**src/rtl/elelock_ctrl.sv**
```systemverilog
// Electronic lock code-entry sequencer: edge-detected ten-key entry,
// code compare, failed-attempt lockout and timed automatic relock.
module elelock_ctrl #(
  parameter int                  DIGITS      = 4,
  parameter logic [DIGITS*4-1:0] SECRET      = 16'h3707,
  parameter int                  MAX_TRIES   = 3,
  parameter int                  LOCKOUT_CYC = 1000,
  parameter int                  OPEN_CYC    = 5000,
  parameter int                  ENTRY_CYC   = 2000
) (
  input  logic       clk,
  input  logic       rst_n,
  input  logic [9:0] tenkey,
  input  logic       close,
  output logic       lock,
  output logic       error,
  output logic       lockout,
  output logic [3:0] digits
);

  localparam int BW = DIGITS * 4;
  localparam int OW = $clog2(OPEN_CYC + 1);
  localparam int LW = $clog2(LOCKOUT_CYC + 1);
  localparam int EW = $clog2(ENTRY_CYC + 1);
  localparam logic [OW-1:0] OPEN_LAST = OW'(OPEN_CYC - 1);
  localparam logic [LW-1:0] LOUT_LAST = LW'(LOCKOUT_CYC - 1);
  localparam logic [EW-1:0] ENT_LAST  = EW'(ENTRY_CYC - 1);
  localparam logic [3:0]    LAST_DIG  = 4'(DIGITS - 1);
  localparam logic [3:0]    TRY_LIM   = 4'(MAX_TRIES);

  typedef enum logic [1:0] {
    S_LOCKED,
    S_OPEN,
    S_LOCKOUT
  } state_t;

  state_t        state, state_nx;
  logic [9:0]    tenkey_q;
  logic [BW-5:0] code_buf;
  logic [3:0]    tries;
  logic [3:0]    tries_inc;
  logic [OW-1:0] open_t;
  logic [LW-1:0] lout_t;
  logic [EW-1:0] ent_t;
  logic [3:0]    key;
  logic [BW-1:0] full;
  logic          press;
  logic          last;
  logic          match;

  always_comb begin
    key = '0;
    for (int i = 0; i < 10; i++)
      if (tenkey[i]) key = 4'(i);
  end

  // a press needs a single key and an all-zero previous sample
  assign press = (tenkey_q == '0) && (tenkey != '0)
              && ((tenkey & (tenkey - 10'd1)) == '0);
  assign full      = {code_buf, key};
  assign last      = press && (digits == LAST_DIG);
  assign match     = last && (full == SECRET);
  assign tries_inc = (tries == 4'hF) ? tries : tries + 4'd1;

  always_ff @(posedge clk or negedge rst_n) begin
    if (!rst_n) state <= S_LOCKED;
    else        state <= state_nx;
  end

  always_comb begin
    state_nx = state;
    unique case (state)
      S_LOCKED: begin
        if (!close && match)
          state_nx = S_OPEN;
        else if (!close && last && tries_inc == TRY_LIM)
          state_nx = S_LOCKOUT;
      end
      S_OPEN: begin
        if (close || open_t == OPEN_LAST)
          state_nx = S_LOCKED;
      end
      S_LOCKOUT: begin
        if (lout_t == LOUT_LAST)
          state_nx = S_LOCKED;
      end
      default: state_nx = S_LOCKED;
    endcase
  end

  always_comb begin
    lock    = (state != S_OPEN);
    lockout = (state == S_LOCKOUT);
  end

  always_ff @(posedge clk or negedge rst_n) begin
    if (!rst_n) begin
      tenkey_q <= '0;
      code_buf <= '0;
      digits   <= '0;
      tries    <= '0;
      error    <= 1'b0;
      open_t   <= '0;
      lout_t   <= '0;
      ent_t    <= '0;
    end else begin
      tenkey_q <= tenkey;
      error    <= 1'b0;
      unique case (state)
        S_LOCKED: begin
          open_t <= '0;
          lout_t <= '0;
          if (close) begin
            code_buf <= '0;
            digits   <= '0;
            ent_t    <= '0;
          end else if (press) begin
            ent_t <= '0;
            if (last) begin
              code_buf <= '0;
              digits   <= '0;
              if (match) begin
                tries <= '0;
              end else begin
                tries <= tries_inc;
                error <= 1'b1;
              end
            end else begin
              code_buf <= full[BW-5:0];
              digits   <= digits + 4'd1;
            end
          end else if (digits != '0) begin
            // partial entry abandoned: discard without counting a try
            if (ent_t == ENT_LAST) begin
              code_buf <= '0;
              digits   <= '0;
              ent_t    <= '0;
            end else begin
              ent_t <= ent_t + 1'b1;
            end
          end else begin
            ent_t <= '0;
          end
        end
        S_OPEN: begin
          if (state_nx != S_OPEN) open_t <= '0;
          else                    open_t <= open_t + 1'b1;
        end
        S_LOCKOUT: begin
          if (state_nx != S_LOCKOUT) begin
            lout_t <= '0;
            tries  <= '0;
          end else begin
            lout_t <= lout_t + 1'b1;
          end
        end
        default: ;
      endcase
    end
  end

endmodule

```
**config.mk**
```make
export PLATFORM = ihp-sg13g2
export DESIGN_NAME = elelock_ctrl
export DESIGN_NICKNAME = d
export VERILOG_FILES = /design/src/rtl/elelock_ctrl.sv
export SDC_FILE = /design/constraint.sdc
export NUM_CORES = 1
export LEC_CHECK = 0
export ABC_AREA = 1
export BUFFER_PORTS_ARGS = -buffer_cell sg13g2_buf_1
export CAP_MARGIN = 20
export CORE_MARGIN = 24
export CORE_UTILIZATION = 44
export CTS_CLUSTER_DIAMETER = 150
export CTS_CLUSTER_SIZE = 4
export DETAILED_ROUTE_END_ITERATION = 10
export PLACE_DENSITY = 0.64
export SLEW_MARGIN = 20
export SYNTH_ARGS = -nofsm -noshare
export SYNTH_HDL_FRONTEND = slang
export SYNTH_SLANG_ARGS = --single-unit
```
**constraint.sdc**
```tcl
create_clock -name clk -period 1.25 [get_ports clk]
set_input_delay 0.0625 -clock clk [delete_from_list [all_inputs] [get_ports clk]]
set_output_delay 0.0625 -clock clk [all_outputs]
set_load 0.02 [all_outputs]
```
**ihp-sg13g2_excerpts/config.mk**
```make
# From ihp-sg13g2/config.mk (excerpt)
# A value set with ?= is a default, which the design's own settings replace.
export DONT_USE_CELLS += \
sg13g2_lgcp_1 \
sg13g2_sighold \
sg13g2_slgcp_1 \
sg13g2_dfrbp_2
export IO_PLACER_V ?= Metal2
export IO_PLACER_H ?= Metal3
export MIN_ROUTING_LAYER    ?= Metal2
export MAX_ROUTING_LAYER    ?= Metal5
```
**ihp-sg13g2_excerpts/tech.lef**
```lef
# From ihp-sg13g2/lef/sg13g2_tech.lef (excerpt)
LAYER Metal1
  TYPE ROUTING ;
  DIRECTION HORIZONTAL ;
  PITCH 0.42 ;
  WIDTH 0.16 ;
END Metal1
LAYER Metal2
  TYPE ROUTING ;
  DIRECTION VERTICAL ;
  PITCH 0.48 ;
  WIDTH 0.20 ;
END Metal2
LAYER Metal3
  TYPE ROUTING ;
  DIRECTION HORIZONTAL ;
  PITCH 0.42 ;
  WIDTH 0.20 ;
END Metal3
LAYER Metal4
  TYPE ROUTING ;
  DIRECTION VERTICAL ;
  PITCH 0.48 ;
  WIDTH 0.20 ;
END Metal4
LAYER Metal5
  TYPE ROUTING ;
  DIRECTION HORIZONTAL ;
  PITCH 0.42 ;
  WIDTH 0.20 ;
END Metal5
# From ihp-sg13g2/lef/sg13g2_stdcell.lef (excerpt)
SITE CoreSite
  CLASS CORE ;
  SIZE 0.48 BY 3.78 ;
END CoreSite
```
**ihp-sg13g2_excerpts/setRC.tcl**
```tcl
# From ihp-sg13g2/setRC.tcl (excerpt)
# Resistance in kohm and capacitance in pF, per um of wire. Final timing uses extracted values instead.
set_layer_rc -layer Metal2 -resistance 2.53519E-03 -capacitance 1.69121E-04
set_layer_rc -layer Metal3 -resistance 1.54329E-03 -capacitance 1.82832E-04
set_layer_rc -layer Metal4 -resistance 6.31424E-04 -capacitance 1.66454E-04
set_layer_rc -layer Metal5 -resistance 6.84051E-04 -capacitance 8.57431E-05
set_wire_rc -signal -resistance 2.07259E-03 -capacitance 1.73072E-04
set_wire_rc -clock -resistance 2.48603E-03 -capacitance 1.44812E-04
```
**ihp-sg13g2_excerpts/cells.lib**
```liberty
/* Excerpt of the cell library that the flow read, with its values unchanged. Cells: for some kinds
   of gate, the type with the most total area after synthesis. Some cells of the worst setup path
   after layout are included. Delay tables are given for some arcs of that path, cut to the rows and
   columns near its slews and loads. Where several tables fit an arc's edges, the slowest sets its
   delay; tables that set no delay on this path are left out. Everything else is left out. */
/* ihp-sg13g2/lib/sg13g2_stdcell_typ_1p20V_25C.lib */
library (sg13g2_stdcell_typ_1p20V_25C) {
  delay_model : table_lookup;
  capacitive_load_unit (1,pf);
  leakage_power_unit : "1pW";
  time_unit : "1ns";
  voltage_unit : "1V";
  nom_temperature : 25;
  nom_voltage : 1.2;
  operating_conditions (sg13g2_stdcell_typ_1p20V_25C) {
    process : 1;
    temperature : 25;
    voltage : 1.2;
  }
  lu_table_template (TIMING_DELAY_7x7ds1) {
    variable_1 : input_net_transition;
    variable_2 : total_output_net_capacitance;
  }
  cell (sg13g2_buf_2) {
    area : 9.072;
    pin (X) {
      direction : "output";
      function : "A";
      timing () {
        related_pin : "A";
        timing_sense : positive_unate;
        timing_type : combinational;
        cell_rise (TIMING_DELAY_7x7ds1) {
          index_1 ("0.0186, 0.0966, 0.174");
          index_2 ("0.001, 0.0468");
          values ( \
            "0.0560683, 0.126202", \
            "0.0935084, 0.164723", \
            "0.117733, 0.190429" \
          );
        }
      }
    }
    pin (A) {
      direction : "input";
      capacitance : 0.00261926;
    }
  }
  cell (sg13g2_dfrbpq_1) {
    area : 48.9888;
    cell_leakage_power : 510.516;
    pin (Q) {
      direction : "output";
      function : "IQ";
      timing () {
        related_pin : "CLK";
        timing_sense : non_unate;
        timing_type : rising_edge;
        cell_fall (TIMING_DELAY_7x7ds1) {
          index_1 ("0.0186, 0.0966, 0.174");
          index_2 ("0.001, 0.0234");
          values ( \
            "0.154285, 0.209118", \
            "0.191894, 0.246853", \
            "0.217177, 0.272107" \
          );
        }
      }
    }
    pin (CLK) {
      direction : "input";
      capacitance : 0.00276968;
    }
    pin (D) {
      direction : "input";
      capacitance : 0.00141962;
    }
    pin (RESET_B) {
      direction : "input";
      capacitance : 0.00508666;
    }
    ff (IQ,IQN) {
      clear : "RESET_B'";
      clocked_on : "CLK";
      next_state : "D";
    }
  }
  cell (sg13g2_inv_1) {
    area : 5.4432;
    cell_leakage_power : 63.0032;
    pin (Y) {
      direction : "output";
      function : "!(A)";
      timing () {
        related_pin : "A";
        timing_sense : negative_unate;
        timing_type : combinational;
        cell_fall (TIMING_DELAY_7x7ds1) {
          index_1 ("0.0966, 0.174");
          index_2 ("0.001, 0.0234");
          values ( \
            "0.0396842, 0.11785", \
            "0.0504068, 0.151895" \
          );
        }
      }
    }
    pin (A) {
      direction : "input";
      capacitance : 0.00286745;
    }
  }
  cell (sg13g2_nand2_1) {
    area : 7.2576;
    cell_leakage_power : 81.2456;
    pin (Y) {
      direction : "output";
      function : "!(A*B)";
    }
    pin (A) {
      direction : "input";
      capacitance : 0.00288593;
    }
    pin (B) {
      direction : "input";
      capacitance : 0.00297812;
    }
  }
  cell (sg13g2_nand4_1) {
    area : 10.8864;
    pin (Y) {
      direction : "output";
      function : "!(A*B*C*D)";
      timing () {
        related_pin : "A";
        timing_sense : negative_unate;
        timing_type : combinational;
        cell_fall (TIMING_DELAY_7x7ds1) {
          index_1 ("0.0186, 0.0966");
          index_2 ("0.001, 0.0234");
          values ( \
            "0.0571422, 0.23621", \
            "0.0832838, 0.269501" \
          );
        }
      }
    }
    pin (A) {
      direction : "input";
      capacitance : 0.00287103;
    }
    pin (B) {
      direction : "input";
      capacitance : 0.00301034;
    }
    pin (C) {
      direction : "input";
      capacitance : 0.00302907;
    }
    pin (D) {
      direction : "input";
      capacitance : 0.00299934;
    }
  }
  cell (sg13g2_nor2_1) {
    area : 7.2576;
    cell_leakage_power : 82.9235;
    pin (Y) {
      direction : "output";
      function : "!(A+B)";
    }
    pin (A) {
      direction : "input";
      capacitance : 0.00304068;
    }
    pin (B) {
      direction : "input";
      capacitance : 0.00291906;
    }
  }
  cell (sg13g2_nor4_2) {
    area : 21.7728;
    pin (Y) {
      direction : "output";
      function : "!(A+B+C+D)";
      timing () {
        related_pin : "C";
        timing_sense : negative_unate;
        timing_type : combinational;
        cell_rise (TIMING_DELAY_7x7ds1) {
          index_1 ("0.0186, 0.0966, 0.174, 0.3294");
          index_2 ("0.001, 0.0468");
          values ( \
            "0.0914896, 0.366506", \
            "0.115165, 0.392629", \
            "0.13108, 0.416917", \
            "0.153907, 0.466131" \
          );
        }
      }
    }
    pin (A) {
      direction : "input";
      capacitance : 0.00575888;
    }
    pin (B) {
      direction : "input";
      capacitance : 0.00571716;
    }
    pin (C) {
      direction : "input";
      capacitance : 0.00567206;
    }
    pin (D) {
      direction : "input";
      capacitance : 0.00553397;
    }
  }
  cell (sg13g2_o21ai_1) {
    area : 9.072;
    cell_leakage_power : 126.64;
    pin (Y) {
      direction : "output";
      function : "!((A1+A2)*B1)";
      timing () {
        related_pin : "B1";
        timing_sense : negative_unate;
        timing_type : combinational;
        when : "(!A1 * A2)";
        cell_rise (TIMING_DELAY_7x7ds1) {
          index_1 ("0.0186, 0.0966, 0.174");
          index_2 ("0.001, 0.0234");
          values ( \
            "0.0262113, 0.103863", \
            "0.049992, 0.147256", \
            "0.0625123, 0.18345" \
          );
        }
      }
    }
    pin (A1) {
      direction : "input";
      capacitance : 0.00337155;
    }
    pin (A2) {
      direction : "input";
      capacitance : 0.0033406;
    }
    pin (B1) {
      direction : "input";
      capacitance : 0.00320963;
    }
  }
}
```
# Use of the excerpt's cells after synthesis
synth_cells_by_type:
  columns: ["lib_cell", "n", "area_um2"]
  rows:
  - ["dfrbpq_1", 67, 3282.2]
  - ["nand2_1", 66, 479.0]
  - ["nor2_1", 54, 391.9]
  - ["inv_1", 63, 342.9]
  - ["o21ai_1", 37, 335.7]
  - ["nand4_1", 8, 87.1]
  - ["types not in the excerpt (20)", 127, 1279.1]
  - ["all cells", 422, 6198.0]

# Cell delays on the worst setup path of the routed design
# With extracted wires. A load is pins plus wire; the timer also models wire resistance, so a delay can differ from the table's value at that load.
layout_launch:
  path_type: "reg2reg"
  launch_clk_at_ns: 0.3250
layout_path_arcs:
  columns: ["lib_cell", "pins", "edges", "wire_delay_in_ns", "in_slew_ns", "load_pF", "cell_delay_ns", "t_out_ns"]
  rows:
  - ["dfrbpq_1", "CLK -> Q", "rise -> fall", 0.0000, 0.0316, 0.0190, 0.2044, 0.5294]
  - ["inv_2", "A -> Y", "fall -> rise", 0.0002, 0.0659, 0.0156, 0.0537, 0.5834]
  - ["nand4_1", "A -> Y", "rise -> fall", 0.0002, 0.0457, 0.0123, 0.1574, 0.7410]
  - ["nor4_2", "C -> Y", "fall -> rise", 0.0003, 0.1651, 0.0045, 0.1509, 0.8921]
  - ["inv_1", "A -> Y", "rise -> fall", 0.0000, 0.1133, 0.0069, 0.0638, 0.9560]
  - ["nor2_1", "B -> Y", "fall -> rise", 0.0001, 0.0434, 0.0073, 0.0811, 1.0372]
  - ["nor2_2", "A -> Y", "rise -> fall", 0.0001, 0.0796, 0.0060, 0.0523, 1.0895]
  - ["nor2_2", "B -> Y", "fall -> rise", 0.0000, 0.0317, 0.0216, 0.0994, 1.1889]
  - ["buf_2", "A -> X", "rise -> rise", 0.0002, 0.1110, 0.0204, 0.1282, 1.3173]
  - ["buf_8", "A -> X", "rise -> rise", 0.0002, 0.0538, 0.0415, 0.0887, 1.4062]
  - ["nand2_2", "A -> Y", "rise -> fall", 0.0004, 0.0342, 0.0038, 0.0384, 1.4450]
  - ["o21ai_1", "B1 -> Y", "fall -> rise", 0.0000, 0.0301, 0.0022, 0.0341, 1.4792]
layout_path_end:
  arrival_ns: 1.4792
  required_ns: 1.4524
  setup_slack_ns: -0.0267

==> results.toml <==
[sta]
drv_fanout = 1
rsz0062_at_grt = "true"
setup_viol = 8
min_period_over_period = 1.021
worst-slew-pin-transition_ns = 0.2482
hold_viol_final = 0
finalCriticalPeriod_ns = 1.277
fmax_mhz = 783.2
fin_skew_ns = 0.004960
max_slew_margin = 0.9010
finalWorstSetupSlack_ns = -0.02674
slew_violations = 0

[placement]
dpl.hpwl_mm = 7.736
place_congestion = 0.4780
io_buffers = 19
dp_slack_ns = -0.06825
dp_cells = 499

[synthesis]
yosysMostFrequentCell = "dfrbpq_1"
ys_seq_elements = 67
yosys-top-cells-area = "dfrbpq_1, nand2_1, nor2_1, inv_1, o21ai_1"
yosys_warnings = 1
ys_seq_area_frac = 0.5296
synth_flop_cell = "dfrbpq_1"
syn-cell-area_sq_um = 6198
synth.avg_cell_area_sq_um = 14.69
synth_largest_area_cell = "dfrbpq_1"
yosysUniqueCellTypes = 26
ys_top_cells_by_count = "dfrbpq_1, nand2_1, inv_1"
synth_top_area_frac = 0.5296
synth_fp_nets = 435
syn_inst = 422

[detailed_routing]
postRouteAntennaNets = 0
dr_wl_metal3_mm = 4.407
vias_per_cell = 5.584
wl_per_cell_microns = 19.73
wl_metal4_microns = 259
vias = 3088
drc = 0
wl_metal2_mm = 6.246
drtIter0Drc = 125
drt_pre_antenna_iters = 4
routed_wl_mm = 10.91

[grt]
grt_pass1_vias = 3117
grt_pass1_wl_mm = 18.08
grt_max_degree = 17
grt_usage = 0.05457
grt_overflow_total = 0
antenna_found_initial = 0

[cts]
clockBufferDepth = 2
h-tree-depth = 4
cts_buffers = 17
clock_latency_ns = 0.33
clkSlewWorstSetupHoldPaths_ns = 0.03
cts_root_buf = "buf_4"
numClockSinks = 67
cts_tree = "done"

[run_status]
status = "complete, but fails checks"
violations = "max-fanout violations, negative setup slack"

[finish]
fin_cells = 553
num_antenna_cells = 0
nFillCells = 734
final_layout_size_suffix_gt1_frac = 0.1881
nets = 555
area_growth_pct = 26.29

[die]
initial_core_util = 0.4610
die_height_microns = 166.7
coreArea_sq_um = 13440
ios = 20
num_rows = 30
dieArea_sq_um = 27780
tap_cells = 0
die_w_microns = 166.7

[critical_path]
crit_slowest_cell = "dfrbpq_1"
worst_path_most_repeated_cell = "nor2_2"
path_cells = "inv_2 -> nand4_1 -> nor4_2 -> inv_1 -> nor2_1 -> nor2_2 -> nor2_2 -> buf_2 -> buf_8 -> nand2_2 -> o21ai_1"
r2r_cells = 11
cp.arrival_ns = 1.48
crit_fanout = 7
cp-start-kind = "register"
worstPathRequired_ns = 1.45
cpPeakStageDelay_ns = 0.20
crit_type = "register to register"
end_kind = "register"

[power]
leakage_uw = 0.3969
irDropWorstVdd_mv = 9.525
power_density_nw_per_um2 = 585.8

[worst_hold_path]
hold_path_class = "input port to async pin"

[flow_run]
max_cap_viol_count = 0
==> kinds of logic after synthesis <==
| kind of cell | after synthesis | share of synthesized area |
|---|---|---|
| AND/OR/NAND/NOR | 218 | 0.2957 |
| flip-flops | 67 | 0.5296 |
| AO/OA/AOI/OAI | 59 | 0.08723 |
| buffers and inverters | 70 | 0.06879 |
| XOR/XNOR | 8 | 0.01874 |
==> state kept, by name, summed over array words and instances, names as in the netlist <==
name and count:
tries 4, lout_t 10, ent_t 11, state 2
open_t 13, tenkey_q 10, error 1, code_buf 12
digits 4
==> final timing paths <==
path	start	end	slack, ns
min reg2reg	code_buf[2]	code_buf[2]	0.29
max in group asynchronous	rst_n	lout_t[2]	0.79
max	ent_t[5]	code_buf[10]	-0.03
min	rst_n	ent_t[4]	0.1
min in group clk	tenkey[7]	code_buf[0]	0.15
max reg2reg	ent_t[5]	code_buf[10]	-0.03
==> repair_timing <==
action / CTS / global route
resized for setup: 7 / 58
hold buffers: 11 / 0
hold endpoints to repair: 11 / 0
setup buffers: 5 / 12
setup endpoints to repair: 16 / 44
pin swaps: 5 / 15
cloned: 0 / 0
==> metrics by stage <==
stage | area [sq um] | hold WS, ns | TNS [ns] | utilization | total power, uW
after global routing | 7827 | 0.1101 | -2.216 | 0.5822 | 4737
after global placement | 6795 | 0.1580 | -0.2082 | 0.5054 | 2956
after detailed placement | 6795 | 0.1606 | -0.8435 | 0.5054 | 2959
final | 7827 | 0.09945 | -0.1414 | 0.5822 | 4585
after CTS | 7510 | 0.09898 | 0 | 0.5586 | 4606
after floorplan | 6198 | 0.09473 | 0 | - | 2877
==> cell usage in the layout (no fill, tap or decap), drive strengths merged <==
master,instances
o21ai,37
xor2,2
nand3,36
a21oi,20
dfrbpq,67
inv,77
or2,1
nand4,8
nor2b,7
buf,113
nor4,6
xnor2,6
a22oi,1
nor3,15
nor2,56
nand3b,1
and3,1
nand2,78
and2,2
nand2b,7
a21o,1
dlygate4sd3,11
==> worst max-delay path, delay by kind of cell, from the launching register on <==
| family | cells | cell delay, ns |
|---|---|---|
| and+or+nand+nor | 6 | 0.58 |
| buffers and inverters | 4 | 0.33 |
| DFF | 1 | 0.20 |
| AOI/OAI and AO/OA | 1 | 0.03 |
==> power by group <==
group	switching (uW)	internal (uW)	total, uW
clock	617	994	1610
combinational	90.2	72.0	162
sequential	14.7	2800	2810
==> layer usage <==
layer / vias to the layer above / GRT usage / share of wire
Metal5: - / 0 / 0
Metal4: 0 / 0.001431 / 0.024
Metal3: 55 / 0.08312 / 0.40
Metal2: 1364 / 0.1402 / 0.57
Metal1: 1669 / - / -
==> area by class of cell <==
class                   count  area, sq um  share of cell area
flip-flops and latches     67         3293              0.4207
repair buffers            107         1045              0.1335
multi-input cells         285         2669              0.3410
clock buffers              17        391.9             0.05007
clock inverters            13        70.76            0.009040
inverters                  64        357.4             0.04567
(Power assumes the default switching activity.)
